This design was run with a modified .lib file in place of the original IHP SG13G2 PDK's. Gate delays, capacitances and power were changed (see the excerpt below), so these are not the results of the original IHP SG13G2. The PDK's .lef, .gds and wire RC files are unchanged.

### config.mk
export PLATFORM = ihp-sg13g2
export DESIGN_NAME = bster_host
export DESIGN_NICKNAME = d
export VERILOG_FILES = /design/src/rtl/bster_host_pkg.sv /design/src/rtl/bster_host_codec.sv /design/src/rtl/bster_host.sv
export SDC_FILE = /design/constraint.sdc
export NUM_CORES = 1
export LEC_CHECK = 0
export BUFFER_PORTS_ARGS = -buffer_cell sg13g2_buf_4
export CORE_UTILIZATION = 49
export DETAILED_ROUTE_END_ITERATION = 6
export LIB_FILES = /design/modified/sg13g2_stdcell_typ_1p20V_25C.lib
export PLACE_DENSITY = 0.86
export SETUP_SLACK_MARGIN = 0.5
export SLEW_MARGIN = 20
export SYNTH_ARGS = -nofsm -noshare
export SYNTH_HDL_FRONTEND = slang
export SYNTH_SLANG_ARGS = --single-unit
### constraint.sdc
create_clock -name aclk -period 2.2 [get_ports aclk]
set_input_delay 0.22 -clock aclk [delete_from_list [all_inputs] [get_ports aclk]]
set_output_delay 0.22 -clock aclk [all_outputs]
set_load 0.01 [all_outputs]
### src/rtl/bster_host_pkg.sv
// Shared FSM states, stream field layout constants and the timeout status code.
package bster_host_pkg;

  typedef logic [1:0] bster_state_t;

  localparam bster_state_t ST_IDLE     = 2'd0;
  localparam bster_state_t ST_SEND     = 2'd1;
  localparam bster_state_t ST_WAIT_CPL = 2'd2;
  localparam bster_state_t ST_RESP     = 2'd3;

  localparam int unsigned OP_W      = 8;
  localparam int unsigned STATUS_W  = 8;
  localparam int unsigned TOKEN_LSB = 0;

  localparam logic [STATUS_W-1:0] TIMEOUT_STATUS = 8'hFF;

endpackage

### src/rtl/bster_host_codec.sv
// Combinational packing of command beats and unpacking of completion beats.
module bster_host_codec
  import bster_host_pkg::*;
#(
  parameter int unsigned TOKEN_WIDTH   = 8,
  parameter int unsigned PAYLOAD_WIDTH = 32,
  parameter int unsigned AXI4S_WIDTH   = 128
) (
  input  logic [OP_W-1:0]          op,
  input  logic [TOKEN_WIDTH-1:0]   token,
  input  logic [PAYLOAD_WIDTH-1:0] payload,
  output logic [AXI4S_WIDTH-1:0]   cmd_data_c,
  input  logic [AXI4S_WIDTH-1:0]   cpl_data,
  output logic [STATUS_W-1:0]      cpl_status_c,
  output logic [TOKEN_WIDTH-1:0]   cpl_token_c,
  output logic [PAYLOAD_WIDTH-1:0] cpl_payload_c
);

  localparam int unsigned PAYLOAD_LSB = TOKEN_LSB + TOKEN_WIDTH;

  // Token at the bottom, payload above it, opcode/status in the top byte, zero fill.
  always_comb begin
    cmd_data_c = '0;
    cmd_data_c[TOKEN_LSB +: TOKEN_WIDTH]     = token;
    cmd_data_c[PAYLOAD_LSB +: PAYLOAD_WIDTH] = payload;
    cmd_data_c[AXI4S_WIDTH-1 -: OP_W]        = op;
  end

  assign cpl_token_c   = cpl_data[TOKEN_LSB +: TOKEN_WIDTH];
  assign cpl_payload_c = cpl_data[PAYLOAD_LSB +: PAYLOAD_WIDTH];
  assign cpl_status_c  = cpl_data[AXI4S_WIDTH-1 -: STATUS_W];

  // Fill bits between payload and status carry no information.
  logic unused_cpl_bits;
  assign unused_cpl_bits = ^cpl_data;

endmodule

### src/rtl/bster_host.sv
// Single-outstanding command host: request -> stream command -> completion -> response.
// Optional completion watchdog enabled by defining BSTER_HOST_TIMEOUT_EN.
module bster_host
  import bster_host_pkg::*;
#(
  parameter int unsigned TOKEN_WIDTH    = 8,
  parameter int unsigned PAYLOAD_WIDTH  = 32,
  parameter int unsigned AXI4S_WIDTH    = 128,
  parameter int unsigned TIMEOUT_CYCLES = 1024
) (
  input  logic                     aclk,
  input  logic                     rst,
  input  logic                     req_valid,
  output logic                     req_ready,
  input  logic [7:0]               req_op,
  input  logic [TOKEN_WIDTH-1:0]   req_token,
  input  logic [PAYLOAD_WIDTH-1:0] req_payload,
  output logic                     cmd_tvalid,
  input  logic                     cmd_tready,
  output logic [AXI4S_WIDTH-1:0]   cmd_tdata,
  input  logic                     cpl_tvalid,
  output logic                     cpl_tready,
  input  logic [AXI4S_WIDTH-1:0]   cpl_tdata,
  output logic                     rsp_valid,
  input  logic                     rsp_ready,
  output logic [7:0]               rsp_status,
  output logic [TOKEN_WIDTH-1:0]   rsp_token,
  output logic [PAYLOAD_WIDTH-1:0] rsp_payload,
  output logic                     rsp_timeout,
  output logic                     busy,
  output logic [31:0]              issued_cnt,
  output logic [31:0]              completed_cnt,
  output logic [15:0]              stray_cnt
);

  bster_state_t state_q, state_d;

  logic [AXI4S_WIDTH-1:0]   cmd_data_c;
  logic [STATUS_W-1:0]      cpl_status_c;
  logic [TOKEN_WIDTH-1:0]   cpl_token_c;
  logic [PAYLOAD_WIDTH-1:0] cpl_payload_c;
  logic [TOKEN_WIDTH-1:0]   req_token_q;
  logic [PAYLOAD_WIDTH-1:0] req_payload_q;

  logic req_hs_c, cmd_hs_c, cpl_hs_c, rsp_hs_c, timeout_c;

  bster_host_codec #(
    .TOKEN_WIDTH  (TOKEN_WIDTH),
    .PAYLOAD_WIDTH(PAYLOAD_WIDTH),
    .AXI4S_WIDTH  (AXI4S_WIDTH)
  ) u_codec (
    .op           (req_op),
    .token        (req_token),
    .payload      (req_payload),
    .cmd_data_c   (cmd_data_c),
    .cpl_data     (cpl_tdata),
    .cpl_status_c (cpl_status_c),
    .cpl_token_c  (cpl_token_c),
    .cpl_payload_c(cpl_payload_c)
  );

  assign req_hs_c = req_valid  & req_ready;
  assign cmd_hs_c = cmd_tvalid & cmd_tready;
  assign cpl_hs_c = cpl_tvalid & cpl_tready;
  assign rsp_hs_c = rsp_valid  & rsp_ready;

`ifdef BSTER_HOST_TIMEOUT_EN
  localparam int unsigned TMR_W = $clog2(TIMEOUT_CYCLES) + 1;
  logic [TMR_W-1:0] wdog_q;

  // Counts cycles spent in WAIT_CPL; restarts on every entry.
  always_ff @(posedge aclk) begin
    if (rst || state_q != ST_WAIT_CPL) wdog_q <= '0;
    else                               wdog_q <= wdog_q + TMR_W'(1);
  end

  assign timeout_c = (state_q == ST_WAIT_CPL) && (wdog_q == TMR_W'(TIMEOUT_CYCLES - 1));
`else
  assign timeout_c = 1'b0;
  logic unused_timeout_cfg;
  assign unused_timeout_cfg = (TIMEOUT_CYCLES != 0);
`endif

  always_ff @(posedge aclk) begin
    if (rst) state_q <= ST_IDLE;
    else     state_q <= state_d;
  end

  // A completion in the expiry cycle takes priority over the watchdog.
  always_comb begin
    state_d = state_q;
    case (state_q)
      ST_IDLE:     if (req_hs_c)              state_d = ST_SEND;
      ST_SEND:     if (cmd_hs_c)              state_d = ST_WAIT_CPL;
      ST_WAIT_CPL: if (cpl_hs_c || timeout_c) state_d = ST_RESP;
      ST_RESP:     if (rsp_hs_c)              state_d = ST_IDLE;
      default:                                state_d = ST_IDLE;
    endcase
  end

  // Handshake outputs follow the next state so they are valid from the first cycle of each state.
  always_ff @(posedge aclk) begin
    if (rst) begin
      req_ready     <= 1'b0;
      cpl_tready    <= 1'b0;
      cmd_tvalid    <= 1'b0;
      rsp_valid     <= 1'b0;
      busy          <= 1'b0;
      cmd_tdata     <= '0;
      req_token_q   <= '0;
      req_payload_q <= '0;
      rsp_status    <= '0;
      rsp_token     <= '0;
      rsp_payload   <= '0;
      rsp_timeout   <= 1'b0;
      issued_cnt    <= '0;
      completed_cnt <= '0;
      stray_cnt     <= '0;
    end else begin
      req_ready  <= (state_d == ST_IDLE);
      cpl_tready <= (state_d == ST_IDLE) || (state_d == ST_WAIT_CPL);
      cmd_tvalid <= (state_d == ST_SEND);
      rsp_valid  <= (state_d == ST_RESP);
      busy       <= (state_d != ST_IDLE);

      if (req_hs_c) begin
        cmd_tdata     <= cmd_data_c;
        req_token_q   <= req_token;
        req_payload_q <= req_payload;
      end

      if (cmd_hs_c) issued_cnt <= issued_cnt + 32'd1;

      if (cpl_hs_c && state_q == ST_IDLE) stray_cnt <= stray_cnt + 16'd1;

      if (cpl_hs_c && state_q == ST_WAIT_CPL) begin
        completed_cnt <= completed_cnt + 32'd1;
        rsp_status    <= cpl_status_c;
        rsp_token     <= cpl_token_c;
        rsp_payload   <= cpl_payload_c;
        rsp_timeout   <= 1'b0;
      end else if (timeout_c) begin
        rsp_status    <= TIMEOUT_STATUS;
        rsp_token     <= req_token_q;
        rsp_payload   <= req_payload_q;
        rsp_timeout   <= 1'b1;
      end
    end
  end

endmodule

### ihp-sg13g2_excerpts/config.mk
# Excerpt of ihp-sg13g2/config.mk
# A value set with ?= is a default, which the design's own settings replace.
export DONT_USE_CELLS += \
sg13g2_lgcp_1 \
sg13g2_sighold \
sg13g2_slgcp_1 \
sg13g2_dfrbp_2
export CORE_MARGIN ?= 17.5
export PLACE_DENSITY ?= 0.65
export MIN_ROUTING_LAYER    ?= Metal2
export MAX_ROUTING_LAYER    ?= Metal5
### ihp-sg13g2_excerpts/tech.lef
# Excerpt of ihp-sg13g2/lef/sg13g2_tech.lef
LAYER Metal1
  TYPE ROUTING ;
  DIRECTION HORIZONTAL ;
  PITCH 0.42 ;
  WIDTH 0.16 ;
END Metal1
LAYER Metal2
  TYPE ROUTING ;
  DIRECTION VERTICAL ;
  PITCH 0.48 ;
  WIDTH 0.20 ;
END Metal2
LAYER Metal3
  TYPE ROUTING ;
  DIRECTION HORIZONTAL ;
  PITCH 0.42 ;
  WIDTH 0.20 ;
END Metal3
LAYER Metal4
  TYPE ROUTING ;
  DIRECTION VERTICAL ;
  PITCH 0.48 ;
  WIDTH 0.20 ;
END Metal4
LAYER Metal5
  TYPE ROUTING ;
  DIRECTION HORIZONTAL ;
  PITCH 0.42 ;
  WIDTH 0.20 ;
END Metal5
# Excerpt of ihp-sg13g2/lef/sg13g2_stdcell.lef
SITE CoreSite
  CLASS CORE ;
  SIZE 0.48 BY 3.78 ;
END CoreSite
### ihp-sg13g2_excerpts/setRC.tcl
# Excerpt of ihp-sg13g2/setRC.tcl
# Resistance in kohm and capacitance in pF, per um of wire. Final timing uses extracted values instead.
set_layer_rc -layer Metal2 -resistance 2.53519E-03 -capacitance 1.69121E-04
set_layer_rc -layer Metal3 -resistance 1.54329E-03 -capacitance 1.82832E-04
set_layer_rc -layer Metal4 -resistance 6.31424E-04 -capacitance 1.66454E-04
set_layer_rc -layer Metal5 -resistance 6.84051E-04 -capacitance 8.57431E-05
set_wire_rc -signal -resistance 2.07259E-03 -capacitance 1.73072E-04
set_wire_rc -clock -resistance 2.48603E-03 -capacitance 1.44812E-04
### ihp-sg13g2_excerpts/modified/cells.lib
/* modified .lib: these are not the original PDK's values */
/* Excerpt of the modified library that the flow read. Cells: for some kinds of gate, the type with
   the most instances after synthesis of run 1. Some cells of the worst setup path after synthesis
   of run 1 are included. Some of that path's arcs have their delay table, with only the index
   points near the path's slews and loads. Of an arc's conditions, only those that set its delay on
   the path are kept. Further tables are examples, with their first few index points only. Other
   cells, attributes and tables are omitted. */
/* /design/modified/sg13g2_stdcell_typ_1p20V_25C.lib (modified) */
library (sg13g2_stdcell_typ_1p20V_25C) {
  delay_model : table_lookup;
  capacitive_load_unit (1,pf);
  leakage_power_unit : "1pW";
  time_unit : "1ns";
  voltage_unit : "1V";
  nom_voltage : 1.2;
  power_lut_template (POWER_7x7ds1) {
    variable_1 : input_transition_time;
    variable_2 : total_output_net_capacitance;
  }
  lu_table_template (TIMING_DELAY_7x7ds1) {
    variable_1 : input_net_transition;
    variable_2 : total_output_net_capacitance;
  }
  power_lut_template (passive_POWER_7x1ds1) {
    variable_1 : input_transition_time;
  }
  cell (sg13g2_a21oi_1) {
    area : 9.072;
    cell_leakage_power : 101.885;
    pin (Y) {
      direction : "output";
      function : "!((A1*A2)+B1)";
      timing () {
        related_pin : "A1";
        timing_sense : negative_unate;
        timing_type : combinational;
        cell_rise (TIMING_DELAY_7x7ds1) {
          index_1 ("0.0186, 0.0966, 0.174");
          index_2 ("0.001, 0.0234");
          values ( \
            "0.0530085, 0.201934", \
            "0.082092, 0.238613", \
            "0.0980124, 0.269451" \
          );
        }
      }
      internal_power () {
        related_pin : "B1";
        rise_power (POWER_7x7ds1) {
          index_1 ("0.0186, 0.0966, 0.174");
          index_2 ("0.001, 0.0234, 0.039");
          values ( \
            "0.00156539, 0.00187772, 0.00184891", \
            "0.0015239, 0.00170401, 0.00173753", \
            "0.0016314, 0.00165057, 0.00169211" \
          );
        }
      }
    }
    pin (A1) {
      direction : "input";
      capacitance : 0.00388796;
      rise_capacitance : 0.00385184;
      fall_capacitance : 0.00392408;
    }
    pin (A2) {
      direction : "input";
      capacitance : 0.00393384;
      rise_capacitance : 0.00399361;
      fall_capacitance : 0.00387408;
    }
    pin (B1) {
      direction : "input";
      capacitance : 0.00371299;
      rise_capacitance : 0.00380395;
      fall_capacitance : 0.00362205;
    }
  }
  cell (sg13g2_and2_1) {
    area : 9.072;
    cell_leakage_power : 211.919;
    pin (X) {
      direction : "output";
      function : "(A*B)";
      timing () {
        related_pin : "A";
        timing_sense : positive_unate;
        timing_type : combinational;
        cell_rise (TIMING_DELAY_7x7ds1) {
          index_1 ("0.0186, 0.0966");
          index_2 ("0.001, 0.0234, 0.039");
          values ( \
            "0.079557, 0.162098, 0.214542", \
            "0.118185, 0.201894, 0.254246" \
          );
        }
      }
    }
    pin (A) {
      direction : "input";
      capacitance : 0.00274596;
      rise_capacitance : 0.00274792;
      fall_capacitance : 0.002744;
    }
    pin (B) {
      direction : "input";
      capacitance : 0.00273901;
      rise_capacitance : 0.00279666;
      fall_capacitance : 0.00268136;
    }
  }
  cell (sg13g2_buf_1) {
    area : 7.2576;
    cell_leakage_power : 140.103;
    pin (X) {
      direction : "output";
      function : "A";
      timing () {
        related_pin : "A";
        timing_sense : positive_unate;
        timing_type : combinational;
        cell_rise (TIMING_DELAY_7x7ds1) {
          index_1 ("0.0186, 0.0966, 0.174");
          index_2 ("0.001, 0.0234, 0.039");
          values ( \
            "0.0427428, 0.0991709, 0.136646", \
            "0.0713579, 0.128336, 0.165872", \
            "0.0892577, 0.14687, 0.184335" \
          );
        }
      }
    }
    pin (A) {
      direction : "input";
      capacitance : 0.00212759;
      rise_capacitance : 0.00215517;
      fall_capacitance : 0.00210001;
    }
  }
  cell (sg13g2_dfrbpq_1) {
    area : 48.9888;
    cell_leakage_power : 551.357;
    pin (Q) {
      direction : "output";
      function : "IQ";
      timing () {
        related_pin : "CLK";
        timing_sense : non_unate;
        timing_type : rising_edge;
        cell_rise (TIMING_DELAY_7x7ds1) {
          index_1 ("0.0186, 0.0966");
          index_2 ("0.001, 0.0234, 0.039");
          values ( \
            "0.209458, 0.296885, 0.354928", \
            "0.259803, 0.348001, 0.4062" \
          );
        }
      }
    }
    pin (CLK) {
      direction : "input";
      capacitance : 0.0025758;
      rise_capacitance : 0.0027615;
      fall_capacitance : 0.00235916;
      internal_power () {
        rise_power (passive_POWER_7x1ds1) {
          index_1 ("0.0186, 0.0966");
          values ( \
            "0.00983165, 0.00948784" \
          );
        }
      }
    }
    pin (D) {
      direction : "input";
      capacitance : 0.00132025;
      rise_capacitance : 0.00131086;
      fall_capacitance : 0.00132964;
    }
    pin (RESET_B) {
      direction : "input";
      capacitance : 0.00473059;
      rise_capacitance : 0.00473983;
      fall_capacitance : 0.00472289;
    }
    ff (IQ,IQN) {
      clear : "RESET_B'";
      clocked_on : "CLK";
      next_state : "D";
    }
  }
  cell (sg13g2_inv_1) {
    area : 5.4432;
    cell_leakage_power : 98.915;
    pin (Y) {
      direction : "output";
      function : "!(A)";
      timing () {
        related_pin : "A";
        timing_sense : negative_unate;
        timing_type : combinational;
        cell_rise (TIMING_DELAY_7x7ds1) {
          index_1 ("0.0186, 0.0966, 0.174");
          index_2 ("0.001, 0.0234, 0.039");
          values ( \
            "0.0226212, 0.0933866, 0.140951", \
            "0.0438167, 0.140117, 0.189576", \
            "0.0544052, 0.177133, 0.232361" \
          );
        }
      }
    }
    pin (A) {
      direction : "input";
      capacitance : 0.00341227;
      rise_capacitance : 0.00347385;
      fall_capacitance : 0.00335069;
    }
  }
  cell (sg13g2_mux2_1) {
    area : 18.144;
    cell_leakage_power : 263.583;
    pin (X) {
      direction : "output";
      function : "(!S*A0)+(S*A1)";
      timing () {
        related_pin : "A0";
        timing_sense : positive_unate;
        timing_type : combinational;
        cell_rise (TIMING_DELAY_7x7ds1) {
          index_1 ("0.0186, 0.0966, 0.174");
          index_2 ("0.001, 0.0234");
          values ( \
            "0.0785401, 0.148746", \
            "0.113845, 0.184382", \
            "0.13787, 0.209294" \
          );
        }
      }
    }
    pin (A0) {
      direction : "input";
      capacitance : 0.00275274;
      rise_capacitance : 0.00279478;
      fall_capacitance : 0.0027107;
    }
    pin (A1) {
      direction : "input";
      capacitance : 0.00285576;
      rise_capacitance : 0.00289763;
      fall_capacitance : 0.0028139;
    }
    pin (S) {
      direction : "input";
      capacitance : 0.00499981;
      rise_capacitance : 0.00504562;
      fall_capacitance : 0.00495399;
    }
  }
  cell (sg13g2_nand2_1) {
    area : 7.2576;
    cell_leakage_power : 118.619;
    pin (Y) {
      direction : "output";
      function : "!(A*B)";
      internal_power () {
        related_pin : "B";
        rise_power (POWER_7x7ds1) {
          index_1 ("0.0186, 0.0966, 0.174");
          index_2 ("0.001, 0.0234, 0.039");
          values ( \
            "0.00153452, 0.00165058, 0.00163117", \
            "0.00141451, 0.0015435, 0.00154758", \
            "0.00150603, 0.00149498, 0.00152418" \
          );
        }
      }
    }
    pin (A) {
      direction : "input";
      capacitance : 0.00271277;
      rise_capacitance : 0.00275198;
      fall_capacitance : 0.00267357;
    }
    pin (B) {
      direction : "input";
      capacitance : 0.00279943;
      rise_capacitance : 0.00291027;
      fall_capacitance : 0.00268859;
    }
  }
  cell (sg13g2_nand3_1) {
    area : 9.072;
    pin (Y) {
      direction : "output";
      function : "!(A*B*C)";
      timing () {
        related_pin : "C";
        timing_sense : negative_unate;
        timing_type : combinational;
        cell_fall (TIMING_DELAY_7x7ds1) {
          index_1 ("0.174, 0.3294");
          index_2 ("0.001, 0.0234");
          values ( \
            "0.14384, 0.360264", \
            "0.177479, 0.425418" \
          );
        }
      }
    }
    pin (A) {
      direction : "input";
      capacitance : 0.00270698;
      rise_capacitance : 0.0027408;
      fall_capacitance : 0.00267317;
    }
    pin (B) {
      direction : "input";
      capacitance : 0.00282892;
      rise_capacitance : 0.00292802;
      fall_capacitance : 0.00272983;
    }
    pin (C) {
      direction : "input";
      capacitance : 0.00280042;
      rise_capacitance : 0.00291423;
      fall_capacitance : 0.0026866;
    }
  }
  cell (sg13g2_nand4_1) {
    area : 10.8864;
    pin (Y) {
      direction : "output";
      function : "!(A*B*C*D)";
      timing () {
        related_pin : "C";
        timing_sense : negative_unate;
        timing_type : combinational;
        cell_fall (TIMING_DELAY_7x7ds1) {
          index_1 ("0.0966, 0.174");
          index_2 ("0.001, 0.0234, 0.039");
          values ( \
            "0.15097, 0.413427, 0.590437", \
            "0.176779, 0.450965, 0.628975" \
          );
        }
      }
    }
    pin (A) {
      direction : "input";
      capacitance : 0.00269877;
      rise_capacitance : 0.00272832;
      fall_capacitance : 0.00266921;
    }
    pin (B) {
      direction : "input";
      capacitance : 0.00282972;
      rise_capacitance : 0.00292056;
      fall_capacitance : 0.00273887;
    }
    pin (C) {
      direction : "input";
      capacitance : 0.00284733;
      rise_capacitance : 0.00295011;
      fall_capacitance : 0.00274454;
    }
    pin (D) {
      direction : "input";
      capacitance : 0.00281938;
      rise_capacitance : 0.00293399;
      fall_capacitance : 0.00270477;
    }
  }
  cell (sg13g2_nor2_1) {
    area : 7.2576;
    cell_leakage_power : 96.1913;
    pin (Y) {
      direction : "output";
      function : "!(A+B)";
      timing () {
        related_pin : "B";
        timing_sense : negative_unate;
        timing_type : combinational;
        cell_rise (TIMING_DELAY_7x7ds1) {
          index_1 ("0.0966, 0.174");
          index_2 ("0.001, 0.0234, 0.039");
          values ( \
            "0.0705651, 0.245857, 0.354991", \
            "0.0855158, 0.286103, 0.396794" \
          );
        }
      }
    }
    pin (A) {
      direction : "input";
      capacitance : 0.00377044;
      rise_capacitance : 0.0037351;
      fall_capacitance : 0.00380578;
    }
    pin (B) {
      direction : "input";
      capacitance : 0.00361963;
      rise_capacitance : 0.00371103;
      fall_capacitance : 0.00352822;
    }
  }
  cell (sg13g2_nor4_2) {
    area : 21.7728;
    pin (Y) {
      direction : "output";
      function : "!(A+B+C+D)";
      timing () {
        related_pin : "A";
        timing_sense : negative_unate;
        timing_type : combinational;
        cell_rise (TIMING_DELAY_7x7ds1) {
          index_1 ("0.3294, 0.6408");
          index_2 ("0.001, 0.0468, 0.078");
          values ( \
            "0.212884, 0.563829, 0.788717", \
            "0.244706, 0.633618, 0.865686" \
          );
        }
      }
    }
    pin (A) {
      direction : "input";
      capacitance : 0.00714101;
      rise_capacitance : 0.00705851;
      fall_capacitance : 0.0072235;
    }
    pin (B) {
      direction : "input";
      capacitance : 0.00708928;
      rise_capacitance : 0.00706776;
      fall_capacitance : 0.00711078;
    }
    pin (C) {
      direction : "input";
      capacitance : 0.00703335;
      rise_capacitance : 0.00706819;
      fall_capacitance : 0.00699852;
    }
    pin (D) {
      direction : "input";
      capacitance : 0.00686212;
      rise_capacitance : 0.00709116;
      fall_capacitance : 0.00663308;
    }
  }
  cell (sg13g2_o21ai_1) {
    area : 9.072;
    cell_leakage_power : 102.578;
    pin (Y) {
      direction : "output";
      function : "!((A1+A2)*B1)";
      timing () {
        related_pin : "A1";
        timing_sense : negative_unate;
        timing_type : combinational;
        cell_rise (TIMING_DELAY_7x7ds1) {
          index_1 ("0.0186, 0.0966, 0.174");
          index_2 ("0.001, 0.0234");
          values ( \
            "0.10561, 0.353331", \
            "0.15065, 0.404531", \
            "0.179937, 0.448349" \
          );
        }
      }
    }
    pin (A1) {
      direction : "input";
      capacitance : 0.00316926;
      rise_capacitance : 0.00325633;
      fall_capacitance : 0.00308218;
    }
    pin (A2) {
      direction : "input";
      capacitance : 0.00314016;
      rise_capacitance : 0.00331589;
      fall_capacitance : 0.00296444;
    }
    pin (B1) {
      direction : "input";
      capacitance : 0.00301705;
      rise_capacitance : 0.00310164;
      fall_capacitance : 0.00293246;
    }
  }
  cell (sg13g2_or3_1) {
    area : 12.7008;
    cell_leakage_power : 103.635;
    pin (X) {
      direction : "output";
      function : "(A+B+C)";
      timing () {
        related_pin : "A";
        timing_sense : positive_unate;
        timing_type : combinational;
        cell_rise (TIMING_DELAY_7x7ds1) {
          index_1 ("0.0186, 0.0966");
          index_2 ("0.001, 0.0234");
          values ( \
            "0.0839233, 0.171856", \
            "0.137075, 0.22552" \
          );
        }
      }
    }
    pin (A) {
      direction : "input";
      capacitance : 0.002698;
      rise_capacitance : 0.002709;
      fall_capacitance : 0.00268701;
    }
    pin (B) {
      direction : "input";
      capacitance : 0.00262874;
      rise_capacitance : 0.00266696;
      fall_capacitance : 0.00259052;
    }
    pin (C) {
      direction : "input";
      capacitance : 0.0024992;
      rise_capacitance : 0.00259937;
      fall_capacitance : 0.00239905;
    }
  }
  cell (sg13g2_tiehi) {
    area : 7.2576;
    cell_leakage_power : 62.7114;
    pin (L_HI) {
      direction : "output";
      function : "1";
    }
  }
  cell (sg13g2_xor2_1) {
    area : 14.5152;
    cell_leakage_power : 258.744;
    pin (X) {
      direction : "output";
      function : "(A^B)";
      timing () {
        related_pin : "B";
        timing_sense : positive_unate;
        timing_type : combinational;
        when : "!A";
        cell_fall (TIMING_DELAY_7x7ds1) {
          index_1 ("0.0966, 0.174");
          index_2 ("0.001, 0.0234, 0.039");
          values ( \
            "0.18285, 0.28449, 0.342342", \
            "0.217496, 0.321694, 0.380238" \
          );
        }
      }
    }
    pin (A) {
      direction : "input";
      capacitance : 0.00551546;
      rise_capacitance : 0.0055811;
      fall_capacitance : 0.0054498;
    }
    pin (B) {
      direction : "input";
      capacitance : 0.00493019;
      rise_capacitance : 0.0050081;
      fall_capacitance : 0.00485227;
    }
  }
}
# results with the modified .lib
==> Word level (Yosys, flattened, before mapping) <==
Index checks and enable logic that the tools add are counted.
{ "classes": {"div_mod_pow": 0, "reduce_logical": 6, "shift": 0, "n_mul": 0, "eq_ne": 6, "order_cmp": 0, "mux": 8, "n_addsub": 3, "bitwise": 4} }
{ "ops": {"columns": ["cell", "n"], "rows": [
  ["32-bit by 1-bit adder with 32-bit output, second input constant", 2],
  ["32-bit 2-to-1 mux", 1],
  ["16-bit by 1-bit adder with 16-bit output, second input constant", 1],
  ["8-bit 2-to-1 mux", 2],
  ["2-bit equality test, second input constant", 4],
  ["2-bit 2-to-1 mux", 4],
  ["2-bit one-hot mux with 4 select lines", 1],
  ["1-bit bitwise AND", 4],
  ["2-bit by 1-bit equality test with 1-bit output, second input constant", 2],
  ["2-bit logical NOT", 2],
  ["1-bit logical AND", 2],
  ["2-bit nonzero test", 1],
  ["1-bit logical OR", 1]
]} }
{ "totals": {"output_inout_bits": 262, "input_bits": 182, "mem_count": 0, "latchBits": 0, "rom_bits": 0, "regBits": 183, "elab_cells": 40, "ram_bits": 0} }

==> Depth between registers and ports, before layout <==
Gate-level depths: netlist of run 1.
{ "depth": {"depth_word": 5, "depth_mapped": 8} }

==> Modules after synthesis <==
Synthesis of run 1 repeated with hierarchy kept, for this count alone.
{ "unflattened": {"cells_unflattened": 1383, "hier_area_um2": 22324.3} }
{ "modules_own_cells": {"columns": ["module", "cells_each", "n_inst", "area_each_um2"], "rows": [
  ["bster_host", 1206, 1, 21039.7],
  ["bster_host_codec", 177, 1, 1284.6]
]} }

==> Worst setup path before layout of run 1 <==
OpenSTA, ideal clock, no wires.
{ "synth_path": {"path_kind": "reg2reg", "from": "register cmd_tvalid", "to": "register issued_cnt[16]", "setup_ps": 171, "setup_slack_ps": 551, "t_arrival_ps": 1478, "n_path_buf": 0, "t_required_ps": 2029, "stages_incl_launch_ff": 6, "path_cell_list": "dfrbpq_1 nand4_1 nor4_2 nand3_1 xor2_1 nor2_1"} }
{ "synth_via": {"elab_chain_cells": 1} }
{ "synth_rtl": {"columns": ["item", "line", "rtl"], "rows": [
  ["start, declared", "bster_host.sv:18", "output logic cmd_tvalid,"],
  ["start signal, assigned", "bster_host.sv:122", "cmd_tvalid <= (state_d == ST_SEND);"],
  ["1-bit bitwise AND", "bster_host.sv:63", "assign cmd_hs_c = cmd_tvalid & cmd_tready;"],
  ["end signal, assigned", "bster_host.sv:132", "if (cmd_hs_c) issued_cnt <= issued_cnt + 32'd1;"],
  ["end, declared", "bster_host.sv:31", "output logic [31:0] issued_cnt,"]
]} }
No other way between the ends.
A chain may end at the register's enable or synchronous reset.

==> Worst setup path in the final report of run 1 <==
{ "layout_path": {"from": "register completed_cnt[16]", "to": "register completed_cnt[30]"} }
{ "layout_via": {"elab_chain_cells": 1} }
{ "layout_rtl": {"columns": ["item", "line", "rtl"], "rows": [
  ["start, declared", "bster_host.sv:32", "output logic [31:0] completed_cnt,"],
  ["start signal, assigned", "bster_host.sv:137", "completed_cnt <= completed_cnt + 32'd1;"],
  ["32-bit by 1-bit adder with 32-bit output", "bster_host.sv:137", null]
]} }
No other way between the ends.

==> Cells and area after synthesis of run 1, for the excerpt's cell types <==
{ "synth_cell_usage": {"columns": ["lib_cell", "n", "total_area_um2"], "rows": [
  ["nand2_1", 221, 1603.9],
  ["dfrbpq_1", 183, 8965.0],
  ["buf_1", 140, 1016.1],
  ["a21oi_1", 115, 1043.3],
  ["nor2_1", 72, 522.5],
  ["xor2_1", 35, 508.0],
  ["nand3_1", 28, 254.0],
  ["nand4_1", 26, 283.0],
  ["o21ai_1", 18, 163.3],
  ["inv_1", 15, 81.6],
  ["or3_1", 12, 152.4],
  ["and2_1", 10, 90.7],
  ["nor4_2", 5, 108.9],
  ["mux2_1", 2, 36.3],
  ["tiehi", 1, 7.3],
  ["other types (18)", 80, 968.9],
  ["total", 963, 15805.2]
]} }

==> Slew, load and delay along the worst setup path after synthesis of run 1 <==
OpenSTA, ideal clock, no wires.
{ "synth_launch": {"path_kind": "reg2reg", "launch_clock_arrival_ns": 0.0000} }
{ "synth_path_arcs": {"columns": ["lib_cell", "arc", "edges", "input_slew_ns", "output_load_pF", "arc_delay_ns"], "rows": [
  ["dfrbpq_1", "CLK -> Q", "rise -> rise", 0.0000, 0.0214, 0.2768],
  ["nand4_1", "C -> Y", "rise -> fall", 0.1277, 0.0217, 0.4082],
  ["nor4_2", "A -> Y", "fall -> rise", 0.3924, 0.0136, 0.3183],
  ["nand3_1", "C -> Y", "rise -> fall", 0.2348, 0.0048, 0.1963],
  ["xor2_1", "B -> X", "fall -> fall", 0.1209, 0.0035, 0.2053],
  ["nor2_1", "B -> Y", "fall -> rise", 0.0969, 0.0013, 0.0730]
]} }
{ "synth_capture": {"t_arrival_ns": 1.4780, "t_required_ns": 2.0292, "setup_slack_ns": 0.5512} }

# results with the modified .lib
==> results of run 1 <==
[cell families (layout without fill, tap and decap cells)]
family	Yosys count	in the layout
other	2	264
flip-flops	183	183
AO/OA/AOI/OAI	135	135
XOR/XNOR	59	59
buffers and inverters	159	485
AND/OR/NAND/NOR	423	423
multiplexers	2	2
[cell usage in the layout (no fill, tap or decap), types with 18 or more instances in the layout]
master	n
a21oi_1	115
buf_1	114
buf_2	22
buf_4	285
buf_8	33
dfrbpq_1	165
dfrbpq_2	18
nand2_1	219
nand3_1	28
nand4_1	26
nor2_1	70
o21ai_1	18
tiehi	183
tielo	81
xnor2_1	24
xor2_1	35
[what timing repair did]
action                                  CTS  global route
resized for setup                         8            28
setup buffers                            13            43
pin swaps                                 9            34
endpoints found under the setup margin   40            81
[power breakdown]
group          switching [mW]  total (mW)  internal, mW
combinational           0.220       0.392         0.171
sequential             0.0231        4.10          4.08
clock                    1.00        3.30          2.30
total                    1.25        7.80          6.55
[sequential cells by signal, summed over array words and instances (netlist names)]
name / flops
cmd_tdata: 48
rsp_status: 8
state_q: 2
busy: 1
req_ready: 1
cmd_tvalid: 1
completed_cnt: 32
stray_cnt: 16
issued_cnt: 32
rsp_payload: 32
rsp_token: 8
rsp_valid: 1
cpl_tready: 1
[layout make-up]
type / count / area (um2) / share of cell area
Sequential cell: 183 / 9000 / 0.384
Inverter: 15 / 81.6 / 0.00349
Clock buffer: 58 / 1590 / 0.0677
Multi-Input combinational cell: 619 / 5750 / 0.245
Tie cell: 264 / 1920 / 0.0818
Timing Repair Buffer: 412 / 5080 / 0.217
[worst min-delay path: cells and delay by family]
family	cells	cell delay, ns
AOI/OAI and AO/OA	1	0.06
buffers and inverters	1	0.05
and+or+nand+nor	1	0.05
[per-stage QoR]
step                      total power, mW  instance area (um2)  setup slack, ns
after floorplan                      4.31                17700            0.551
after detailed placement             4.50                21300            0.361
final                                7.80                23400            0.495
after global placement               4.49                21300            0.410
after global routing                 8.01                23400            0.301
after CTS                            7.80                23000            0.482
[worst max-delay path by stage]
stage                       from           endpoint  slack [ns]  cells past startpoint
2_1_floorplan         cmd_tvalid     issued_cnt[16]        0.55                      5
3_3_place_gp   completed_cnt[20]  completed_cnt[26]        0.41                      6
3_5_place_dp   completed_cnt[20]  completed_cnt[29]        0.36                      6
4_1_cts             stray_cnt[6]      stray_cnt[11]        0.48                      5
5_1_grt        completed_cnt[16]  completed_cnt[30]        0.30                      7
6_report       completed_cnt[16]  completed_cnt[30]        0.50                      7
[routing by layer]
layer | GRT usage | routed length (um)
Metal2 | 0.279 | 22100
Metal4 | 0.00154 | 928
Metal5 | 0 | 0
Metal3 | 0.158 | 16000
==> summary.md, run 1 <==
| Metric | Value |
|---|---|
| Status | `finished, violations left` |
| Violated checks | `max-fanout violations` |
| Vias per Instance | `about 5` |
| Critical path fanouts, max | `5` |
| Area Growth Syn to Fin | `48.1%` |
| Slew HR | `0.905` |
| Mapped Cells | `approximately 960` |
| Clock Sinks | `~180` |
| CP Data Required Time | `about 2.3 ns` |
| Max frequency | `between 500 and 600 MHz` |
| Startpoint types | `flip-flop` |
| ANT nets after route | `0` |
| MaxCap Viol Count | `0` |
| Horiz. Die Dim | `~210 um` |
| Netlist cell types | `33` |
| R2r setup slk | `a little under 0.5 ns` |
| Largest net degree at the start of global routing | `17` |
| Tap Count | `0` |
| DR WL/cell | `about 25 um` |
| Cell count after placement | `about 1,400` |
| Clock Root Buffer | `buf_8` |
| FF-to-FF Start | `completed_cnt[16]` |
| Crit-path cells | `nand4_1 -> buf_2 -> nor4_2 -> buf_2 -> nand4_1 -> o21ai_1 -> a21oi_1` |
| WHS Endpoint | `cmd_tdata[120]` |
| Count of input and output buffers | `282` |
| Final Routed Wirelength | `roughly 39,000 um` |
| Slowest cell on the critical path | `o21ai_1` |
| First-pass GRT wire length | `55,900 um` |
| TritonCTS clock tree | `built` |
| CTS Buffer Depth | `3` |
| WHS Path Cells | `3` |
| Initial antenna violation count | `0` |
| P per Cell Area | `approximately 330 nW/um2` |
| Syn Area/Cell | `16.4 um2` |
| Final Critical Period | `between 1.5 and 2 ns` |
| Most common library cells after synthesis | `nand2_1 (221), dfrbpq_1 (183), buf_1 (140)` |
| Number of remaining DRC errors | `0` |
| GRT Total Usage | `0.106` |
| Min-delay worst type | `input pin to flip-flop` |
| Hold_buf cts | `0` |
| Most common cell in the netlist | `nand2_1` |
| Ratio of cells with drive above 1 in the final layout | `0.255` |
| Iter 0 DRT Violations | `358` |
| Crit share post-route | `0.775` |
| CP top delay family | `simple AND/OR/NAND/NOR gates` |
| Worst Setup End Kind | `flip-flop` |
| Worst Reg2Reg Path Length in Cells | `7` |
| Overflow after GRT | `0` |
| Drt first pass iters | `4` |
| Total CTS buffers | `49` |
| Max IR drop VDD | `a little under 0.006 V` |
| Yosys warns | `1` |
| Ports | `between 400 and 500` |
| RSZ-0062 raised after global routing | `yes` |
| Vias | `7,770` |
| Post-synthesis simple-gate area fraction | `0.226` |
| Die Ht | `approximately 210 um` |
| Placeable Area | `about 32,000 um2` |
| Crit Path Class | `flip-flop to flip-flop` |
| Worst-Skew Late Latency | `about 0.30 ns` |
| Crit-path max cell delay | `0.28 ns` |
| Area leader, netlist | `dfrbpq_1` |
| Mux share of post-synthesis cell area | `0.00230` |
| LEAKAGE | `just over 800 nW` |
| Diodes inserted | `0` |
| Clock skew | `0.00733 ns` |
| Compound-cell area share of the yosys netlist | `0.0778` |
| Setup TNS | `0 ns` |
| Clk pin slew, worst setup/hold paths | `approximately 0.020 ns` |
| H-tree depth | `5` |
| RD Place Congestion | `~0.55` |
| Starting Density | `0.497` |
| Main synth FF type | `dfrbpq_1` |
| Detailed Place HPWL | `slightly above 30,000 um` |
| Final setup violating endpoints | `0` |
| Final slew viol count | `0` |
| Register bit total from synthesis | `roughly 180` |
| Post-synthesis instance area | `15,800 um2` |
| Post-synth top area share | `0.567` |
| Sequential-to-total area share from yosys stat | `0.567` |
| Max-fanout violation count | `1` |
| Fillers | `1,343` |
| XOR/XNOR Fraction of Synth Area | `0.0542` |
| Final hold violation count | `0` |
| Count of buffer and inverter cells on the critical path | `2` |
| Net count, final | `approximately 1,700` |
| Worst hold slack | `roughly 0.12 ns` |
| Post-layout util | `0.736` |
| Hold Crit Start | `req_op[0]` |
| R2r endpoint | `completed_cnt[30]` |
| Ranking of synthesized cells by area | `dfrbpq_1 (57%), nand2_1 (10%), a21oi_1 (6.6%)` |
| Rows | `47` |
| Worst Max-Slew Pin Slew | `about 0.24 ns` |
| Non-Filler Instances | `between 1,500 and 2,000` |
| Combinational family with the most area after synthesis | `simple AND/OR/NAND/NOR gates` |
| Die area | `around 46,000 um2` |
| Worst EP arrival | `between 1.5 and 2 ns` |
| Vias in the first global route | `approximately 7,700` |
No activity file was read; power rests on OpenSTA's default activity.
==> run 2, diff against run 1 <==
- CORE_UTILIZATION: 49 -> 44
- PLACE_DENSITY: 0.86 -> 0.82
- clock period: 2.2 -> 1.45 ns (I/O delays scaled with it)
# results with the modified .lib
==> run 2 against run 1 <==
Against the previous run:
- the flow finishes with violations (max-fanout violations, negative setup slack)
- flip-flop and latch count unchanged
- critical path type unchanged
- largest power group unchanged
- wire length is 36% higher
- register-to-register slack worse by 0.68 ns
- largest cell class unchanged
- worst setup slack lost 0.68 ns
==> summary.md, run 2 (synthesized netlist as in run 1, its figures left out) <==
| Metric | Value |
|---|---|
| Worst Setup End Kind | `flip-flop (unchanged)` |
| Design Area, Final | `28,600 um2 (was 23,400 um2)` |
| Max IR drop VDD | `0.0162 V (was 0.00577 V)` |
| Startpoint types | `flip-flop (unchanged)` |
| Final hold violation count | `0 (unchanged)` |
| P per Cell Area | `434 nW/um2 (was 333 nW/um2)` |
| R2r setup slk | `-0.18 ns (was 0.50 ns)` |
| Critical path origin | `issued_cnt[7] (was completed_cnt[16])` |
| LEAKAGE | `876 nW (was 811 nW)` |
| Final WS setup | `-0.185 ns (was 0.495 ns)` |
| CP Depth | `6 (was 7)` |
| H-tree depth | `5 (unchanged)` |
| R2r endpoint | `issued_cnt[27] (was completed_cnt[30])` |
| Critical path endpoint | `issued_cnt[27] (was completed_cnt[30])` |
| Max frequency | `612 MHz (was 587 MHz)` |
| Hold Crit Start | `rst (was req_op[0])` |
| RSZ-0062 raised after global routing | `yes (unchanged)` |
| DR WL/cell | `31.0 um (was 25.2 um)` |
| Non-Filler Instances | `1,717 (was 1,551)` |
| Final setup violating endpoints | `38 (was 0)` |
| Largest Register | `cmd_tdata (unchanged)` |
| Placed inst area | `22,600 um2 (was 21,300 um2)` |
| GRT Total Usage | `0.118 (was 0.106)` |
| Net count, final | `1,889 (was 1,726)` |
| Max FFs per register | `48 (unchanged)` |
| Ratio of cells with drive above 1 in the final layout | `0.501 (was 0.255)` |
| Total CTS buffers | `49 (unchanged)` |
| Commonest non-fill, non-tap cell in the layout | `buf_4 (unchanged)` |
| CTS Buffer Depth | `3 (unchanged)` |
| FF-to-FF Start | `issued_cnt[7] (was completed_cnt[16])` |
| Detailed Place HPWL | `32,200 um (was 30,600 um)` |
| Vias in the first global route | `8,785 (was 7,665)` |
| Horiz. Die Dim | `225 um (was 215 um)` |
| Largest net degree at the start of global routing | `17 (unchanged)` |
| First-pass GRT wire length | `68,400 um (was 55,900 um)` |
| Final Critical Period | `1.63 ns (was 1.70 ns)` |
| Die Ht | `225 um (was 215 um)` |
| CP Data Required Time | `1.55 ns (was 2.32 ns)` |
| Die area | `50,400 um2 (was 46,100 um2)` |
| Crit Path Class | `flip-flop to flip-flop (unchanged)` |
| Fillers | `1,086 (was 1,343)` |
| Ports | `444 (unchanged)` |
| Worst Max-Slew Pin Slew | `0.266 ns (was 0.239 ns)` |
| Slowest cell on the critical path | `nand4_1 (was o21ai_1)` |
| Final slew viol count | `0 (unchanged)` |
| Cell with the most instances on the worst path | `nand4_1` |
| Commonest cells after routing, fill and taps aside | `buf_4 (284), nand2_2 (198), tiehi (183) (was buf_4 (285), nand2_1 (219), tiehi (183))` |
| TritonCTS clock tree | `built (unchanged)` |
| Area Growth Syn to Fin | `81.1% (was 48.1%)` |
| Initial antenna violation count | `0 (unchanged)` |
| Clock Root Buffer | `buf_8 (unchanged)` |
| Violated checks | `max-fanout violations, negative setup slack (was max-fanout violations)` |
| Iter 0 DRT Violations | `747 (was 358)` |
| MaxCap Viol Count | `0 (unchanged)` |
| Drt first pass iters | `5 (was 4)` |
| Starting Density | `0.451 (was 0.497)` |
| Critical path fanouts, max | `5 (unchanged)` |
| CP top delay family | `simple AND/OR/NAND/NOR gates (unchanged)` |
| Worst EP arrival | `1.74 ns (was 1.83 ns)` |
| Clk pin slew, worst setup/hold paths | `0.03 ns (was 0.02 ns)` |
| Crit share post-route | `1.13 (was 0.775)` |
| Diodes inserted | `0 (unchanged)` |
| Cell count after placement | `1,533 (was 1,437)` |
| Rows | `49 (was 47)` |
| Number of remaining DRC errors | `0 (unchanged)` |
| Slew HR | `0.894 (was 0.905)` |
| Vias per Instance | `5.41 (was 5.01)` |
| Min-delay worst type | `input pin to flip-flop (unchanged)` |
| Final Routed Wirelength | `53,100 um (was 39,000 um)` |
| Crit-path max cell delay | `0.25 ns (was 0.28 ns)` |
| Worst-Skew Late Latency | `0.31 ns (was 0.30 ns)` |
| ANT nets after route | `0 (unchanged)` |
| Overflow after GRT | `0 (unchanged)` |
| Vias | `9,286 (was 7,770)` |
| Max-fanout violation count | `1 (unchanged)` |
| Clock Sinks | `183 (unchanged)` |
| Tap Count | `0 (unchanged)` |
| RD Place Congestion | `0.586 (was 0.546)` |
| Clock skew | `0.0112 ns (was 0.00733 ns)` |
| Placeable Area | `35,000 um2 (was 31,800 um2)` |
| Status | `finished, violations left (unchanged)` |
| Crit-path cells | `nand4_1 -> buf_4 -> nor4_2 -> nand4_1 -> xor2_1 -> nor2_1 (was nand4_1 -> buf_2 -> nor4_2 -> buf_2 -> nand4_1 -> o21ai_1 -> a21oi_1)` |
| Worst Reg2Reg Path Length in Cells | `6 (was 7)` |
| Count of input and output buffers | `282 (unchanged)` |
| Count of buffer and inverter cells on the critical path | `1 (was 2)` |
## run 2: cell types whose count changed in the layout (fill, tap and decap cells not counted), moves of 43 or more
cell / change
nand2_1: -195
nand2_2: +195
a21oi_1: -73
a21oi_2: +73
buf_8: +63
buf_2: +47
buf_16: +43
## run 2: what timing repair did
action                                  4_1_cts  5_1_grt
hold buffers                                  0        0
resized for setup                           303      215
setup buffers                                60       63
endpoints found under the setup margin      185      208
pin swaps                                   161      149
## run 2: power breakdown
group / internal (mW) / switching [mW] / total [mW]
Clock: 3.51 / 1.67 / 5.19
Combinational: 0.512 / 0.495 / 1.01
Sequential: 6.19 / 0.0423 / 6.24
## run 2: cell type report
cell class | instances | area [um2] | share of cell area
Clock buffer | 61 | 1610 | 0.0562
Inverter | 15 | 83.5 | 0.00292
Multi-Input combinational cell | 619 | 6960 | 0.243
Sequential cell | 183 | 9050 | 0.316
Tie cell | 264 | 1920 | 0.0669
Timing Repair Buffer | 575 | 9010 | 0.315
## run 2: metal layers
metal | routed length (um) | global-route usage
Metal2 | 30800 | 0.327
Metal4 | 2690 | 0.00451
Metal3 | 19600 | 0.162
Metal5 | 42 | 0
## run 2: per-stage QoR
stage	util	TNS, ns	power [mW]	setup slack (ns)	hold WS [ns]
detailed placement	0.644	-1.52	6.85	-0.117	0.333
CTS	0.762	-0.488	12.1	-0.0635	0.0103
floorplan	-	-1.78	6.55	-0.142	0.283
global route	0.817	-6.52	12.7	-0.281	0.00383
global placement	0.644	-0.315	6.84	-0.0651	0.326
finish	0.817	-1.74	12.4	-0.185	0.0165
## run 2: worst min path at each step
stage                                    to  slack [ns]  cells after the start
after floorplan               rsp_status[1]        0.28                      2
after global placement    completed_cnt[18]        0.33                      2
after detailed placement  completed_cnt[18]        0.33                      2
after CTS                     cmd_tdata[22]        0.01                      3
after global routing      completed_cnt[18]       0.004                      2
final                     completed_cnt[18]        0.02                      2
